**config.mk**
```make
export PLATFORM = ihp-sg13g2
export DESIGN_NAME = fetch_stage
export DESIGN_NICKNAME = d
export VERILOG_FILES = /design/src/rtl/fetch_stage.sv
export SDC_FILE = /design/constraint.sdc
export NUM_CORES = 1
export LEC_CHECK = 0
export ABC_AREA = 1
export ABC_CLOCK_PERIOD_IN_PS = 2610
export BUFFER_PORTS_ARGS = -buffer_cell sg13g2_buf_1
export CAP_MARGIN = 20
export CORE_UTILIZATION = 30
export CTS_CLUSTER_SIZE = 8
export DETAILED_ROUTE_END_ITERATION = 8
export MAX_ROUTING_LAYER = Metal4
export SETUP_SLACK_MARGIN = 0.3
export SLEW_MARGIN = 0
export SYNTH_ARGS = -nofsm -noshare
export SYNTH_HDL_FRONTEND = slang
export SYNTH_SLANG_ARGS = --single-unit
```
**constraint.sdc**
```tcl
create_clock -name clk -period 2.61 [get_ports clk]
set_clock_uncertainty 0.2 [all_clocks]
set_input_delay 0.522 -clock clk [delete_from_list [all_inputs] [get_ports clk]]
set_output_delay 0.522 -clock clk [all_outputs]
set_load 0.05 [all_outputs]
```
**src/rtl/fetch_stage.sv**
```systemverilog
// ---------------------------------------------------------------------------
// fetch_stage
//   Instruction fetch stage with a single-word request/ready memory handshake,
//   a one-entry hold buffer for words that arrive while the pipe is stalled,
//   and a drain state that keeps an outstanding request stable when a
//   redirect shows up before the memory has answered.
//
// Ports
//   clk            clock, rising edge
//   rst            asynchronous active-low reset
//   pcstall        hold PC (hazard unit)
//   IF_IDstall     hold IF/ID register (hazard unit)
//   flushIF_ID     bubble IF/ID on the next edge
//   PCSrc          taken-branch redirect, target on branch_target
//   jump           jump redirect, target on jump_target
//   imem_addr      instruction memory word address (= PC)
//   imem_req       fetch request
//   imem_ready     memory accepts request / returns data this cycle
//   imem_rdata     instruction word, valid on imem_req && imem_ready
//   instrD         IF/ID instruction
//   pcPlus1D       IF/ID PC+1
//   validD         IF/ID holds a real instruction
//   fetch_state    FSM state (0 FETCH, 1 HOLD, 2 DRAIN)
// ---------------------------------------------------------------------------
module fetch_stage #(
    parameter logic [15:0] RESET_PC = 16'h0000
) (
    input  logic        clk,
    input  logic        rst,
    input  logic        pcstall,
    input  logic        IF_IDstall,
    input  logic        flushIF_ID,
    input  logic        PCSrc,
    input  logic [15:0] branch_target,
    input  logic        jump,
    input  logic [15:0] jump_target,
    output logic [15:0] imem_addr,
    output logic        imem_req,
    input  logic        imem_ready,
    input  logic [15:0] imem_rdata,
    output logic [15:0] instrD,
    output logic [15:0] pcPlus1D,
    output logic        validD,
    output logic [1:0]  fetch_state
);

    typedef enum logic [1:0] {
        FETCH = 2'd0,
        HOLD  = 2'd1,
        DRAIN = 2'd2
    } state_t;

    state_t      r_state;
    logic [15:0] r_pc;
    logic [15:0] r_hbuf;     // word captured while the pipe was stalled
    logic [15:0] r_tgt;      // redirect target waiting for the in-flight fetch
    logic [15:0] r_instr;
    logic [15:0] r_pc1;
    logic        r_valid;

    logic        w_xfer;
    logic        w_adv;
    logic        w_redir;
    logic [15:0] w_target;
    logic [15:0] w_pc_inc;
    logic        w_load;
    logic [15:0] w_word;

    // The request is gated by reset so an in-flight fetch is dropped the
    // moment reset asserts rather than at the next edge.
    assign imem_req    = rst && (r_state != HOLD);
    assign imem_addr   = r_pc;
    assign instrD      = r_instr;
    assign pcPlus1D    = r_pc1;
    assign validD      = r_valid;
    assign fetch_state = r_state;

    assign w_xfer   = imem_req && imem_ready;
    assign w_adv    = !pcstall && !IF_IDstall;
    assign w_redir  = PCSrc || jump;
    assign w_target = PCSrc ? branch_target : jump_target;
    assign w_pc_inc = r_pc + 16'd1;   // wraps naturally at 16 bits

    // IF/ID is loaded either straight from memory or from the hold buffer.
    // A redirect always wins, so a load never happens alongside one.
    assign w_load = !w_redir && w_adv &&
                    (((r_state == FETCH) && w_xfer) || (r_state == HOLD));
    assign w_word = (r_state == HOLD) ? r_hbuf : imem_rdata;

    always_ff @(posedge clk or negedge rst) begin
        if (!rst) begin
            r_state <= FETCH;
            r_pc    <= RESET_PC;
            r_hbuf  <= 16'h0000;
            r_tgt   <= 16'h0000;
            r_instr <= 16'h0000;
            r_pc1   <= 16'h0000;
            r_valid <= 1'b0;
        end else begin
            // Flush beats both a stall and a load; PC+1 is left alone.
            if (flushIF_ID) begin
                r_instr <= 16'h0000;
                r_valid <= 1'b0;
            end else if (w_load) begin
                r_instr <= w_word;
                r_pc1   <= w_pc_inc;
                r_valid <= 1'b1;
            end

            case (r_state)
                FETCH: begin
                    if (w_redir) begin
                        if (w_xfer) begin
                            r_pc <= w_target;
                        end else begin
                            // Request still outstanding: keep the address
                            // stable and redirect once it completes.
                            r_tgt   <= w_target;
                            r_state <= DRAIN;
                        end
                    end else if (w_xfer) begin
                        if (w_adv) begin
                            r_pc <= w_pc_inc;
                        end else begin
                            r_hbuf  <= imem_rdata;
                            r_state <= HOLD;
                        end
                    end
                end
                HOLD: begin
                    if (w_redir) begin
                        r_pc    <= w_target;
                        r_state <= FETCH;
                    end else if (w_adv) begin
                        r_pc    <= w_pc_inc;
                        r_state <= FETCH;
                    end
                end
                DRAIN: begin
                    if (w_xfer) begin
                        // A redirect arriving on the completing cycle is the
                        // newest one, so it takes over the saved target.
                        r_pc    <= w_redir ? w_target : r_tgt;
                        r_state <= FETCH;
                    end else if (w_redir) begin
                        r_tgt <= w_target;
                    end
                end
                default: r_state <= FETCH;
            endcase
        end
    end

endmodule
```
**ihp-sg13g2_excerpts/config.mk**
```make
# Excerpt of ihp-sg13g2/config.mk
# A value set with ?= is a default, which the design's own settings replace.
export DONT_USE_CELLS += \
sg13g2_lgcp_1 \
sg13g2_sighold \
sg13g2_slgcp_1 \
sg13g2_dfrbp_2
export MIN_ROUTING_LAYER    ?= Metal2
export MAX_ROUTING_LAYER    ?= Metal5
```
**ihp-sg13g2_excerpts/tech.lef**
```lef
# Excerpt of ihp-sg13g2/lef/sg13g2_tech.lef
LAYER Metal1
  TYPE ROUTING ;
  DIRECTION HORIZONTAL ;
  PITCH 0.42 ;
  WIDTH 0.16 ;
END Metal1
LAYER Metal2
  TYPE ROUTING ;
  DIRECTION VERTICAL ;
  PITCH 0.48 ;
  WIDTH 0.20 ;
END Metal2
LAYER Metal3
  TYPE ROUTING ;
  DIRECTION HORIZONTAL ;
  PITCH 0.42 ;
  WIDTH 0.20 ;
END Metal3
LAYER Metal4
  TYPE ROUTING ;
  DIRECTION VERTICAL ;
  PITCH 0.48 ;
  WIDTH 0.20 ;
END Metal4
LAYER Metal5
  TYPE ROUTING ;
  DIRECTION HORIZONTAL ;
  PITCH 0.42 ;
  WIDTH 0.20 ;
END Metal5
# Excerpt of ihp-sg13g2/lef/sg13g2_stdcell.lef
SITE CoreSite
  CLASS CORE ;
  SIZE 0.48 BY 3.78 ;
END CoreSite
```
**ihp-sg13g2_excerpts/setRC.tcl**
```tcl
# Excerpt of ihp-sg13g2/setRC.tcl
# kohm/um and pF/um, for estimates until the routed wires are extracted.
set_layer_rc -layer Metal2 -resistance 2.53519E-03 -capacitance 1.69121E-04
set_layer_rc -layer Metal3 -resistance 1.54329E-03 -capacitance 1.82832E-04
set_layer_rc -layer Metal4 -resistance 6.31424E-04 -capacitance 1.66454E-04
set_layer_rc -layer Metal5 -resistance 6.84051E-04 -capacitance 8.57431E-05
set_wire_rc -signal -resistance 2.07259E-03 -capacitance 1.73072E-04
set_wire_rc -clock -resistance 2.48603E-03 -capacitance 1.44812E-04
```
**ihp-sg13g2_excerpts/cells.lib**
```liberty
/* An excerpt, not the whole library; the values are those that the flow read. It holds, for a
   selection of cell families, the type with the most instances after synthesis of the first run.
   Some cells of the worst setup path after layout of the first run are included. Delay tables are
   given for some arcs of that path, cut to the rows and columns near its slews and loads.
   Everything else is left out. */
/* ihp-sg13g2/lib/sg13g2_stdcell_typ_1p20V_25C.lib */
library (sg13g2_stdcell_typ_1p20V_25C) {
  delay_model : table_lookup;
  capacitive_load_unit (1,pf);
  leakage_power_unit : "1pW";
  time_unit : "1ns";
  voltage_unit : "1V";
  input_threshold_pct_fall : 50;
  input_threshold_pct_rise : 50;
  nom_temperature : 25;
  nom_voltage : 1.2;
  output_threshold_pct_fall : 50;
  output_threshold_pct_rise : 50;
  slew_lower_threshold_pct_fall : 20;
  slew_lower_threshold_pct_rise : 20;
  slew_upper_threshold_pct_fall : 80;
  slew_upper_threshold_pct_rise : 80;
  operating_conditions (sg13g2_stdcell_typ_1p20V_25C) {
    process : 1;
    temperature : 25;
    voltage : 1.2;
  }
  lu_table_template (TIMING_DELAY_7x7ds1) {
    variable_1 : input_net_transition;
    variable_2 : total_output_net_capacitance;
  }
  cell (sg13g2_a21oi_1) {
    area : 9.072;
    cell_leakage_power : 114.477;
    pin (Y) {
      direction : "output";
      function : "!((A1*A2)+B1)";
      timing () {
        related_pin : "A1";
        timing_sense : negative_unate;
        timing_type : combinational;
        cell_rise (TIMING_DELAY_7x7ds1) {
          index_1 ("0.0186, 0.0966, 0.174");
          index_2 ("0.001, 0.0234");
          values ( \
            "0.0469102, 0.178703", \
            "0.0726478, 0.211162", \
            "0.0867366, 0.238452" \
          );
        }
      }
    }
    pin (A1) {
      direction : "input";
      capacitance : 0.00301392;
      rise_capacitance : 0.00298592;
      fall_capacitance : 0.00304192;
    }
    pin (A2) {
      direction : "input";
      capacitance : 0.00304949;
      rise_capacitance : 0.00309582;
      fall_capacitance : 0.00300316;
    }
    pin (B1) {
      direction : "input";
      capacitance : 0.00287829;
      rise_capacitance : 0.0029488;
      fall_capacitance : 0.00280779;
    }
  }
  cell (sg13g2_buf_2) {
    area : 9.072;
    pin (X) {
      direction : "output";
      function : "A";
      timing () {
        related_pin : "A";
        timing_sense : positive_unate;
        timing_type : combinational;
        cell_fall (TIMING_DELAY_7x7ds1) {
          index_1 ("0.0966, 0.174");
          index_2 ("0.001, 0.0468");
          values ( \
            "0.0973287, 0.160149", \
            "0.121182, 0.185907" \
          );
        }
      }
    }
    pin (A) {
      direction : "input";
      capacitance : 0.00261926;
      rise_capacitance : 0.002663;
      fall_capacitance : 0.00257552;
    }
  }
  cell (sg13g2_dfrbpq_1) {
    area : 48.9888;
    cell_leakage_power : 510.516;
    pin (Q) {
      direction : "output";
      function : "IQ";
      timing () {
        related_pin : "CLK";
        timing_sense : non_unate;
        timing_type : rising_edge;
        cell_rise (TIMING_DELAY_7x7ds1) {
          index_1 ("0.0186, 0.0966, 0.174");
          index_2 ("0.0234, 0.039");
          values ( \
            "0.221556, 0.264872", \
            "0.259702, 0.303134", \
            "0.28525, 0.328671" \
          );
        }
      }
    }
    pin (CLK) {
      direction : "input";
      capacitance : 0.00276968;
      rise_capacitance : 0.00296935;
      fall_capacitance : 0.00253673;
    }
    pin (D) {
      direction : "input";
      capacitance : 0.00141962;
      rise_capacitance : 0.00140953;
      fall_capacitance : 0.00142972;
    }
    pin (RESET_B) {
      direction : "input";
      capacitance : 0.00508666;
      rise_capacitance : 0.00509659;
      fall_capacitance : 0.00507838;
    }
    ff (IQ,IQN) {
      clear : "RESET_B'";
      clocked_on : "CLK";
      next_state : "D";
    }
  }
  cell (sg13g2_inv_1) {
    area : 5.4432;
    cell_leakage_power : 63.0032;
    pin (Y) {
      direction : "output";
      function : "!(A)";
    }
    pin (A) {
      direction : "input";
      capacitance : 0.00286745;
      rise_capacitance : 0.0029192;
      fall_capacitance : 0.00281571;
    }
  }
  cell (sg13g2_nand2_1) {
    area : 7.2576;
    cell_leakage_power : 81.2456;
    pin (Y) {
      direction : "output";
      function : "!(A*B)";
      timing () {
        related_pin : "A";
        timing_sense : negative_unate;
        timing_type : combinational;
        cell_fall (TIMING_DELAY_7x7ds1) {
          index_1 ("0.0186, 0.0966, 0.174");
          index_2 ("0.001, 0.0234, 0.039");
          values ( \
            "0.0301493, 0.124142, 0.187883", \
            "0.0529312, 0.165599, 0.230177", \
            "0.0657727, 0.201198, 0.27019" \
          );
        }
      }
    }
    pin (A) {
      direction : "input";
      capacitance : 0.00288593;
      rise_capacitance : 0.00292764;
      fall_capacitance : 0.00284422;
    }
    pin (B) {
      direction : "input";
      capacitance : 0.00297812;
      rise_capacitance : 0.00309603;
      fall_capacitance : 0.0028602;
    }
  }
  cell (sg13g2_nor2_1) {
    area : 7.2576;
    cell_leakage_power : 82.9235;
    pin (Y) {
      direction : "output";
      function : "!(A+B)";
    }
    pin (A) {
      direction : "input";
      capacitance : 0.00304068;
      rise_capacitance : 0.00301218;
      fall_capacitance : 0.00306918;
    }
    pin (B) {
      direction : "input";
      capacitance : 0.00291906;
      rise_capacitance : 0.00299277;
      fall_capacitance : 0.00284534;
    }
  }
  cell (sg13g2_nor3_2) {
    area : 16.3296;
    pin (Y) {
      direction : "output";
      function : "!(A+B+C)";
      timing () {
        related_pin : "C";
        timing_sense : negative_unate;
        timing_type : combinational;
        cell_rise (TIMING_DELAY_7x7ds1) {
          index_1 ("0.0186, 0.0966, 0.174, 0.3294, 0.6408");
          index_2 ("0.001, 0.0468");
          values ( \
            "0.0462979, 0.253526", \
            "0.0695274, 0.282839", \
            "0.0837911, 0.313448", \
            "0.103388, 0.372808", \
            "0.131708, 0.469908" \
          );
        }
      }
    }
    pin (A) {
      direction : "input";
      capacitance : 0.00575969;
      rise_capacitance : 0.00569391;
      fall_capacitance : 0.00582547;
    }
    pin (B) {
      direction : "input";
      capacitance : 0.0057518;
      rise_capacitance : 0.00575015;
      fall_capacitance : 0.00575344;
    }
    pin (C) {
      direction : "input";
      capacitance : 0.00557185;
      rise_capacitance : 0.00574315;
      fall_capacitance : 0.00540054;
    }
  }
  cell (sg13g2_o21ai_1) {
    area : 9.072;
    pin (Y) {
      direction : "output";
      function : "!((A1+A2)*B1)";
      timing () {
        related_pin : "A2";
        timing_sense : negative_unate;
        timing_type : combinational;
        cell_rise (TIMING_DELAY_7x7ds1) {
          index_1 ("0.0966, 0.174");
          index_2 ("0.001, 0.0234");
          values ( \
            "0.0878974, 0.251992", \
            "0.108542, 0.286795" \
          );
        }
      }
    }
    pin (A1) {
      direction : "input";
      capacitance : 0.00337155;
      rise_capacitance : 0.00346418;
      fall_capacitance : 0.00327892;
    }
    pin (A2) {
      direction : "input";
      capacitance : 0.0033406;
      rise_capacitance : 0.00352754;
      fall_capacitance : 0.00315366;
    }
    pin (B1) {
      direction : "input";
      capacitance : 0.00320963;
      rise_capacitance : 0.00329962;
      fall_capacitance : 0.00311964;
    }
  }
  cell (sg13g2_xnor2_1) {
    area : 14.5152;
    pin (Y) {
      direction : "output";
      function : "!(A^B)";
      timing () {
        related_pin : "B";
        timing_sense : non_unate;
        timing_type : combinational;
        cell_fall (TIMING_DELAY_7x7ds1) {
          index_1 ("0.0966, 0.174, 0.3294");
          index_2 ("0.001, 0.0234");
          values ( \
            "0.0675306, 0.173567", \
            "0.0833229, 0.204682", \
            "0.103702, 0.256029" \
          );
        }
      }
    }
    pin (A) {
      direction : "input";
      capacitance : 0.00562179;
      rise_capacitance : 0.00565498;
      fall_capacitance : 0.0055886;
    }
    pin (B) {
      direction : "input";
      capacitance : 0.00508831;
      rise_capacitance : 0.00510961;
      fall_capacitance : 0.00506701;
    }
  }
}
```
# Use of the excerpt's cells after synthesis of the first run
[synth_cell_usage]
columns = ["cell", "count", "area_um2"]
rows = [
  ["nand2_1", 95, 689.5],
  ["a21oi_1", 94, 852.8],
  ["dfrbpq_1", 83, 4066.1],
  ["inv_1", 67, 364.7],
  ["nor2_1", 66, 479.0],
  ["o21ai_1", 56, 508.0],
  ["xnor2_1", 10, 145.2],
  ["nor3_2", 3, 49.0],
  ["types not in the excerpt (18)", 75, 792.6],
  ["total", 549, 7946.7],
]

# Cell delays on the worst setup path of the routed design of the first run
# Extracted parasitics: loads include the wires, and delays are computed at the effective capacitance, not at the whole load.
[layout_launch]
path_type = "register to register"
launch_clock_arrival_ns = 0.2895
[layout_path_arcs]
columns = ["cell", "pins", "edge_in_out", "wire_delay_in_ns", "input_transition_ns", "load_pF", "cell_delay_ns", "out_arrival_ns"]
rows = [
  ["dfrbpq_1", "CLK -> Q", "rise -> rise", 0.0000, 0.0275, 0.0377, 0.2655, 0.5550],
  ["nand2_2", "A -> Y", "rise -> fall", 0.0001, 0.1580, 0.0160, 0.1038, 0.6589],
  ["nor3_2", "C -> Y", "fall -> rise", 0.0001, 0.0787, 0.0206, 0.1546, 0.8136],
  ["nand4_1", "B -> Y", "rise -> fall", 0.0001, 0.1627, 0.0042, 0.1410, 0.9547],
  ["buf_2", "A -> X", "fall -> fall", 0.0000, 0.0983, 0.0174, 0.1203, 1.0750],
  ["nor3_2", "C -> Y", "fall -> rise", 0.0002, 0.0404, 0.0189, 0.1345, 1.2097],
  ["nand4_1", "C -> Y", "rise -> fall", 0.0002, 0.1501, 0.0199, 0.2759, 1.4858],
  ["nor3_2", "C -> Y", "fall -> rise", 0.0002, 0.2499, 0.0110, 0.1475, 1.6335],
  ["xnor2_1", "B -> Y", "rise -> fall", 0.0001, 0.1312, 0.0132, 0.1358, 1.7694],
  ["o21ai_1", "A2 -> Y", "fall -> rise", 0.0002, 0.1000, 0.0036, 0.1081, 1.8776],
  ["nand2_1", "A -> Y", "rise -> fall", 0.0000, 0.0822, 0.0045, 0.0658, 1.9435],
  ["a21oi_1", "A1 -> Y", "fall -> rise", 0.0000, 0.0528, 0.0025, 0.0670, 2.0106],
]
[layout_capture]
arrival_ns = 2.0106
required_time_ns = 2.5790
path_slack_ns = 0.5685

==> qor.yml, run 1 <==
placement:
  place_hpwl_um: 13700
  portBuffers: 107
  gp_congestion: 0.617
clock_tree:
  clkTransAtPathRegs_ns: 0.03
  hold_buffers: 0
  cts_tree: "done"
  cts_max_level: 4
  cts-buffers-inserted: 17
  postCtsSetupRepairBufs: 0
  root_buffer: "buf_8"
  cts_resized: 0
  clock_latency_ns: 0.29
  clockBufferDepth: 2
  clock_sinks: 83
synth:
  synthCells: 549
  ys_seq_elements: 83
  synth.distinct_cells: 26
  synthesis.nets: 605
  avgSynthCellArea_sq_um: 14.5
  synth_area_sq_um: 7950
  yosysWarningCount: 1
  ys_seq_area_share_pct: 51.2
setup_path:
  critPathLaunchType: "flip-flop"
  path_class: "flip-flop to flip-flop"
  path_cells: "nand2_2 -> nor3_2 -> nand4_1 -> buf_2 -> nor3_2 -> nand4_1 -> nor3_2 -> xnor2_1 -> o21ai_1 -> nand2_1 -> a21oi_1"
  arrival_ns: 2.01
  slowest_stage: "nand4_1"
  rrSetupSlack_ns: 0.57
  crit_path_max_fanout: 6
  cp_num_buf_inv: 1
  cp-end-kind: "flip-flop"
  worstPathRequired_ns: 2.58
  path_common_cell: "nor3_2"
  crit_path_max_incr_delay_ns: 0.28
  cpLargestDelayFamily: "simple AND/OR/NAND/NOR gates"
global_route:
  grt_pass1_wl_um: 25800
  grt_overflow: 0
  track_usage_pct: 8.04
  grt_pass1_vias: 4118
  grt_max_degree: 17
  grt_antenna_before_repair: 0
timing:
  drv_slew: 0
  rsz0062_at_grt: "no"
  fmax_ghz: 0.490
  setup_viol: 0
  holdWs_ns: 0.0850
  slew_headroom_pct: 85.7
  tightest_slew_ns: 0.359
  period_needed_ns: 2.04
  finalCritPeriodShare_pct: 78.2
  finalHoldViolations: 0
  setup_tns_ns: 0
  fanout_violations: 1
floorplanning:
  fp.dieW_um: 198
  tapCellCount: 0
  start_util_pct: 30.9
  core_area_sq_um: 25800
  ioPinCount: 108
  fp.dieH_um: 198
  die_area_sq_um: 39100
  num_rows: 42
outcome:
  outcome: "complete, but fails checks"
  violations: "fanout limit"
finish:
  syn_to_final_growth_pct: 22.3
  diodes: 0
  final.fill_count: 1685
  final_common_cell: "buf_1"
  drive_gt1_share_pct: 4.46
  final_cell_mix: "buf_1 (167), nand2_1 (95), a21oi_1 (94)"
  nets: 763
route:
  routedWlPerCell_um: 23.3
  drt-initial-drc-count: 168
  drc: 0
  wirelength_um: 16700
  viasPerCell: 5.47
  first_pass_iters: 4
  vias: 3926
  ant_nets: 0
hold_path:
  hp-class: "flip-flop to flip-flop"
power:
  irDropWorstVdd_uv: 15100
  power.leakage_uw: 1.05
  power_density_nw_per_um2: 411
run:
  drv_cap: 0
## synth_stat cells
master / instances / share of area (%)
nand2_1: 95 / 8.7
a21oi_1: 94 / 11
dfrbpq_1: 83 / 51
inv_1: 67 / 4.6
nor2_1: 66 / 6.0
o21ai_1: 56 / 6.4
buf_1: 25 / 2.3
xnor2_1: 10 / 1.8
a22oi_1: 9 / 1.2
nand2b_1: 6 / 0.68
a21o_1: 5 / 0.80
nand2_2: 5 / 0.68
buf_8: 3 / 0.89
nand4_1: 3 / 0.41
nor2b_1: 3 / 0.34
nor3_1: 3 / 0.34
nor3_2: 3 / 0.62
buf_4: 2 / 0.37
mux2_1: 2 / 0.46
mux2_2: 2 / 0.50
nand3_1: 2 / 0.23
a21oi_2: 1 / 0.18
and2_1: 1 / 0.11
inv_4: 1 / 0.14
nor2_2: 1 / 0.14
xor2_1: 1 / 0.18
## worst min-delay path: cells and delay by family (launching register included)
kind | cells | cell delay (ns)
flops | 1 | 0.17
simple gates | 1 | 0.04
compound gates | 1 | 0.04
## stage by stage
stage          area (sq um)  setup WS, ns  total power [uW]  util (%)  cells
2_1_floorplan          7950         0.558              2480         -    549
3_3_place_gp           8870         0.501              2660      34.4    685
3_5_place_dp           8870         0.454              2670      34.4    685
4_1_cts                9690         0.511              4020      37.6    715
5_1_grt                9720         0.360              4150      37.7    718
6_report               9720         0.568              4000      37.7    718
## report_power, final
| part | switching (uW) | total, uW | internal, uW |
|---|---|---|---|
| clock network | 413 | 1350 | 931 |
| logic | 422 | 595 | 173 |
| registers | 78.6 | 2060 | 1980 |
| total | 913 | 4000 | 3080 |
## layer usage
metal	wire length, um	global-route usage (%)
Metal4	206	0.0567
Metal5	0	-
Metal3	7560	9.41
Metal2	8930	14.3
## sequential cells by signal (all words and copies together) (netlist names)
name,count
imem_addr,16
pcPlus1D,16
validD,1
r_tgt,16
r_hbuf,16
fetch_state,2
instrD,16
## cells by family (layout without fill, tap and decap cells)
logic type                Yosys count  count (layout)  synth area share (%)
muxes                               4               4                 0.959
buffers and inverters              98             267                  8.27
and+or+nand+nor                   188             188                  18.3
AOI/OAI and AO/OA                 165             165                  19.3
DFF                                83              83                  51.2
xor gates and xnor gates           11              11                  2.01
## final timing paths
path	from	to	depth (start not counted)
min	instrD[2]$_DFFE_PN0P_	instrD[2]$_DFFE_PN0P_	2
min in group asynchronous	rst	fetch_state[1]$_DFFE_PN0P_	2
max in group asynchronous	rst	r_hbuf[15]$_DFFE_PN0P_	5
max reg2reg	imem_addr[0]$_DFFE_PN0P_	imem_addr[14]$_DFFE_PN0P_	11
min reg2reg	instrD[2]$_DFFE_PN0P_	instrD[2]$_DFFE_PN0P_	2
max	imem_addr[0]$_DFFE_PN0P_	imem_addr[14]$_DFFE_PN0P_	11
## cell type report
| cell class | count | area [sq um] | area share, % |
|---|---|---|---|
| repair buffers | 169 | 1230 | 12.7 |
| multi-input cells | 368 | 3220 | 33.2 |
| inverters | 68 | 376 | 3.87 |
| flip-flops and latches | 83 | 4070 | 41.8 |
| clock buffers | 17 | 749 | 7.71 |
| clock inverters | 13 | 70.8 | 0.728 |
Power figures use the tool's default switching activity.
==> run 2, diff against run 1 <==
Settings changed: ABC_CLOCK_PERIOD_IN_PS 2610 to 2100.
Clock period 2.61 ns to 2.1 ns, I/O delays scaled along.
==> qor.yml, run 2 (synthesized netlist as in run 1, its figures left out) <==
outcome:
  outcome: "complete, but fails checks"  # unchanged
  violations: "fanout limit"  # unchanged
timing:
  setup_viol: 0  # unchanged
  fmax_ghz: 0.589  # was 0.490 GHz
  rsz0062_at_grt: "yes"  # was no
  tightest_slew_ns: 0.342  # was 0.359 ns
  period_needed_ns: 1.70  # was 2.04 ns
  drv_slew: 0  # unchanged
  slew_headroom_pct: 86.3  # was 85.7%
  fanout_violations: 1  # unchanged
  setup_tns_ns: 0  # unchanged
  finalHoldViolations: 0  # unchanged
  finalCritPeriodShare_pct: 80.9  # was 78.2%
power:
  irDropWorstVdd_uv: 10100  # was 15100 uV
  power.leakage_uw: 1.04  # was 1.05 uW
  power_uw: 4990  # was 4000 uW
  power_density_nw_per_um2: 504  # was 411 nW/um^2
clock_tree:
  cts-buffers-inserted: 17  # unchanged
  cts_tree: "done"  # unchanged
  hold_buffers: 0  # unchanged
  cts_max_level: 4  # unchanged
  clock_sinks: 83  # unchanged
  clkTransAtPathRegs_ns: 0.03  # about the same
  root_buffer: "buf_8"  # unchanged
  clockBufferDepth: 2  # unchanged
  clock_latency_ns: 0.29  # about the same
finish:
  final_cell_mix: "buf_1 (181), nand2_1 (95), a21oi_1 (94)"  # was buf_1 (167), nand2_1 (95), a21oi_1 (94)
  final_common_cell: "buf_1"  # unchanged
  fin_area_sq_um: 9900  # was 9720 sq um
  syn_to_final_growth_pct: 24.6  # was 22.3%
  drive_gt1_share_pct: 6.11  # was 4.46%
  fin_util_pct: 38.4  # was 37.7%
  diodes: 0  # unchanged
  nets: 779  # was 763
  final_cells: 736  # was 718
route:
  routedWlPerCell_um: 22.9  # was 23.3 um
  dr_wl_metal4_um: 278  # was 206 um
  drc: 0  # unchanged
  metal3WireLength_um: 8050  # was 7560 um
  vias: 3955  # was 3926
  viasPerCell: 5.37  # was 5.47
  ant_nets: 0  # unchanged
  drt-initial-drc-count: 206  # was 168
  first_pass_iters: 4  # unchanged
  wirelength_um: 16900  # was 16700 um
  wl_metal2_um: 8540  # was 8930 um
hold_path:
  holdCritStartpoint: "imem_addr[0]$_DFFE_PN0P_"  # was instrD[2]$_DFFE_PN0P_
  min_path_cells: 1  # was 2
  min_to: "pcPlus1D[0]$_DFFE_PN0P_"  # was instrD[2]$_DFFE_PN0P_
  hp-class: "flip-flop to flip-flop"  # unchanged
placement:
  gp_congestion: 0.617  # about the same
  placed_cell_area_sq_um: 8980  # was 8870 sq um
  place_inst: 693  # was 685
  place_hpwl_um: 13700  # about the same
  portBuffers: 107  # unchanged
floorplanning:
  fp.dieW_um: 198  # unchanged
  core_area_sq_um: 25800  # unchanged
  tapCellCount: 0  # unchanged
  fp.dieH_um: 198  # unchanged
  num_rows: 42  # unchanged
  ioPinCount: 108  # unchanged
  start_util_pct: 30.9  # unchanged
  die_area_sq_um: 39100  # unchanged
setup_path:
  cp_num_buf_inv: 1  # unchanged
  path_common_cell: "nand2_2"  # was nor3_2
  worstPathRequired_ns: 2.07  # was 2.58 ns
  critPathLaunchType: "flip-flop"  # unchanged
  r2r_end: "imem_addr[15]$_DFFE_PN0P_"  # was imem_addr[14]$_DFFE_PN0P_
  path_class: "flip-flop to flip-flop"  # unchanged
  path_cells: "nand2_2 -> nor3_2 -> nand4_1 -> nor3_2 -> nand4_1 -> buf_1 -> nor3_2 -> nand3_1 -> nand2_2 -> nand2_2 -> nand2_2 -> nand2_2 -> a21oi_2"  # was nand2_2 -> nor3_2 -> nand4_1 -> buf_2 -> nor3_2 -> nand4_1 -> nor3_2 -> xnor2_1 -> o21ai_1 -> nand2_1 -> a21oi_1
  crit_path_max_fanout: 3  # was 6
  cp-end-kind: "flip-flop"  # unchanged
  crit_path_max_incr_delay_ns: 0.19  # was 0.28 ns
  r2r_start: "imem_addr[0]$_DFFE_PN0P_"  # unchanged
  arrival_ns: 1.67  # was 2.01 ns
  reg2regPathDepth: 13  # was 11
  slowest_stage: "dfrbpq_2"  # was nand4_1
  cpLargestDelayFamily: "simple AND/OR/NAND/NOR gates"  # unchanged
  rrSetupSlack_ns: 0.40  # was 0.57 ns
global_route:
  grt_overflow: 0  # unchanged
  grt_pass1_vias: 4182  # was 4118
  grt_antenna_before_repair: 0  # unchanged
  grt_max_degree: 17  # unchanged
  grt_pass1_wl_um: 25900  # was 25800 um
  track_usage_pct: 8.09  # was 8.04%
run:
  drv_cap: 0  # unchanged
==> run 2: worst max-delay path by stage <==
stage / startpoint / endpoint / cells after the start
after floorplan: imem_addr[0]$_DFFE_PN0P_ / imem_addr[15]$_DFFE_PN0P_ / 12
after global placement: rst / instrD[12]$_DFFE_PN0P_ / 10
after detailed placement: rst / instrD[12]$_DFFE_PN0P_ / 10
after CTS: imem_addr[0]$_DFFE_PN0P_ / imem_addr[15]$_DFFE_PN0P_ / 13
after global routing: imem_addr[0]$_DFFE_PN0P_ / imem_addr[15]$_DFFE_PN0P_ / 13
final: imem_addr[0]$_DFFE_PN0P_ / imem_addr[15]$_DFFE_PN0P_ / 13
==> run 2: report_power, final <==
group / switching, uW / internal [uW] / total, uW
sequential: 94.1 / 2460 / 2560
clock: 510 / 1170 / 1680
combinational: 530 / 229 / 759
==> run 2: routing by layer <==
layer | vias to the layer above | part of all wire [%] | GRT usage (%)
Metal1 | 2208 | - | -
Metal2 | 1695 | 51 | 13.5
Metal3 | 52 | 48 | 10.2
Metal4 | 0 | 1.6 | 0
Metal5 | - | 0 | -
==> run 2: stage by stage <==
stage	hold WS (ns)	worst slack [ns]
CTS	0.0850	0.330
global placement	0.0770	0.165
detailed placement	0.0804	0.157
finish	0.0792	0.402
floorplan	0.0798	0.236
global route	0.0824	0.219
==> run 2: cell type report <==
type	count	area [sq um]
multi-input combinational	368	3230
fill	1669	15900
sequential	83	4080
clock inverter	13	70.8
clock buffer	19	764
inverter	68	379
timing repair buffer	185	1380
==> run 2: timing repair <==
item / in CTS / in global routing
resized for setup: 0 / 4
pin swaps: 4 / 8
setup endpoints to repair: 5 / 11
setup buffers: 4 / 7
==> run 2: worst reg2reg max path, stage delays in order (launching register included) <==
cell,delay [ns]
dfrbpq_2,0.19
nand2_2,0.07
nor3_2,0.09
nand4_1,0.16
nor3_2,0.13
nand4_1,0.15
buf_1,0.11
nor3_2,0.11
nand3_1,0.12
nand2_2,0.05
nand2_2,0.05
nand2_2,0.04
nand2_2,0.05
a21oi_2,0.06
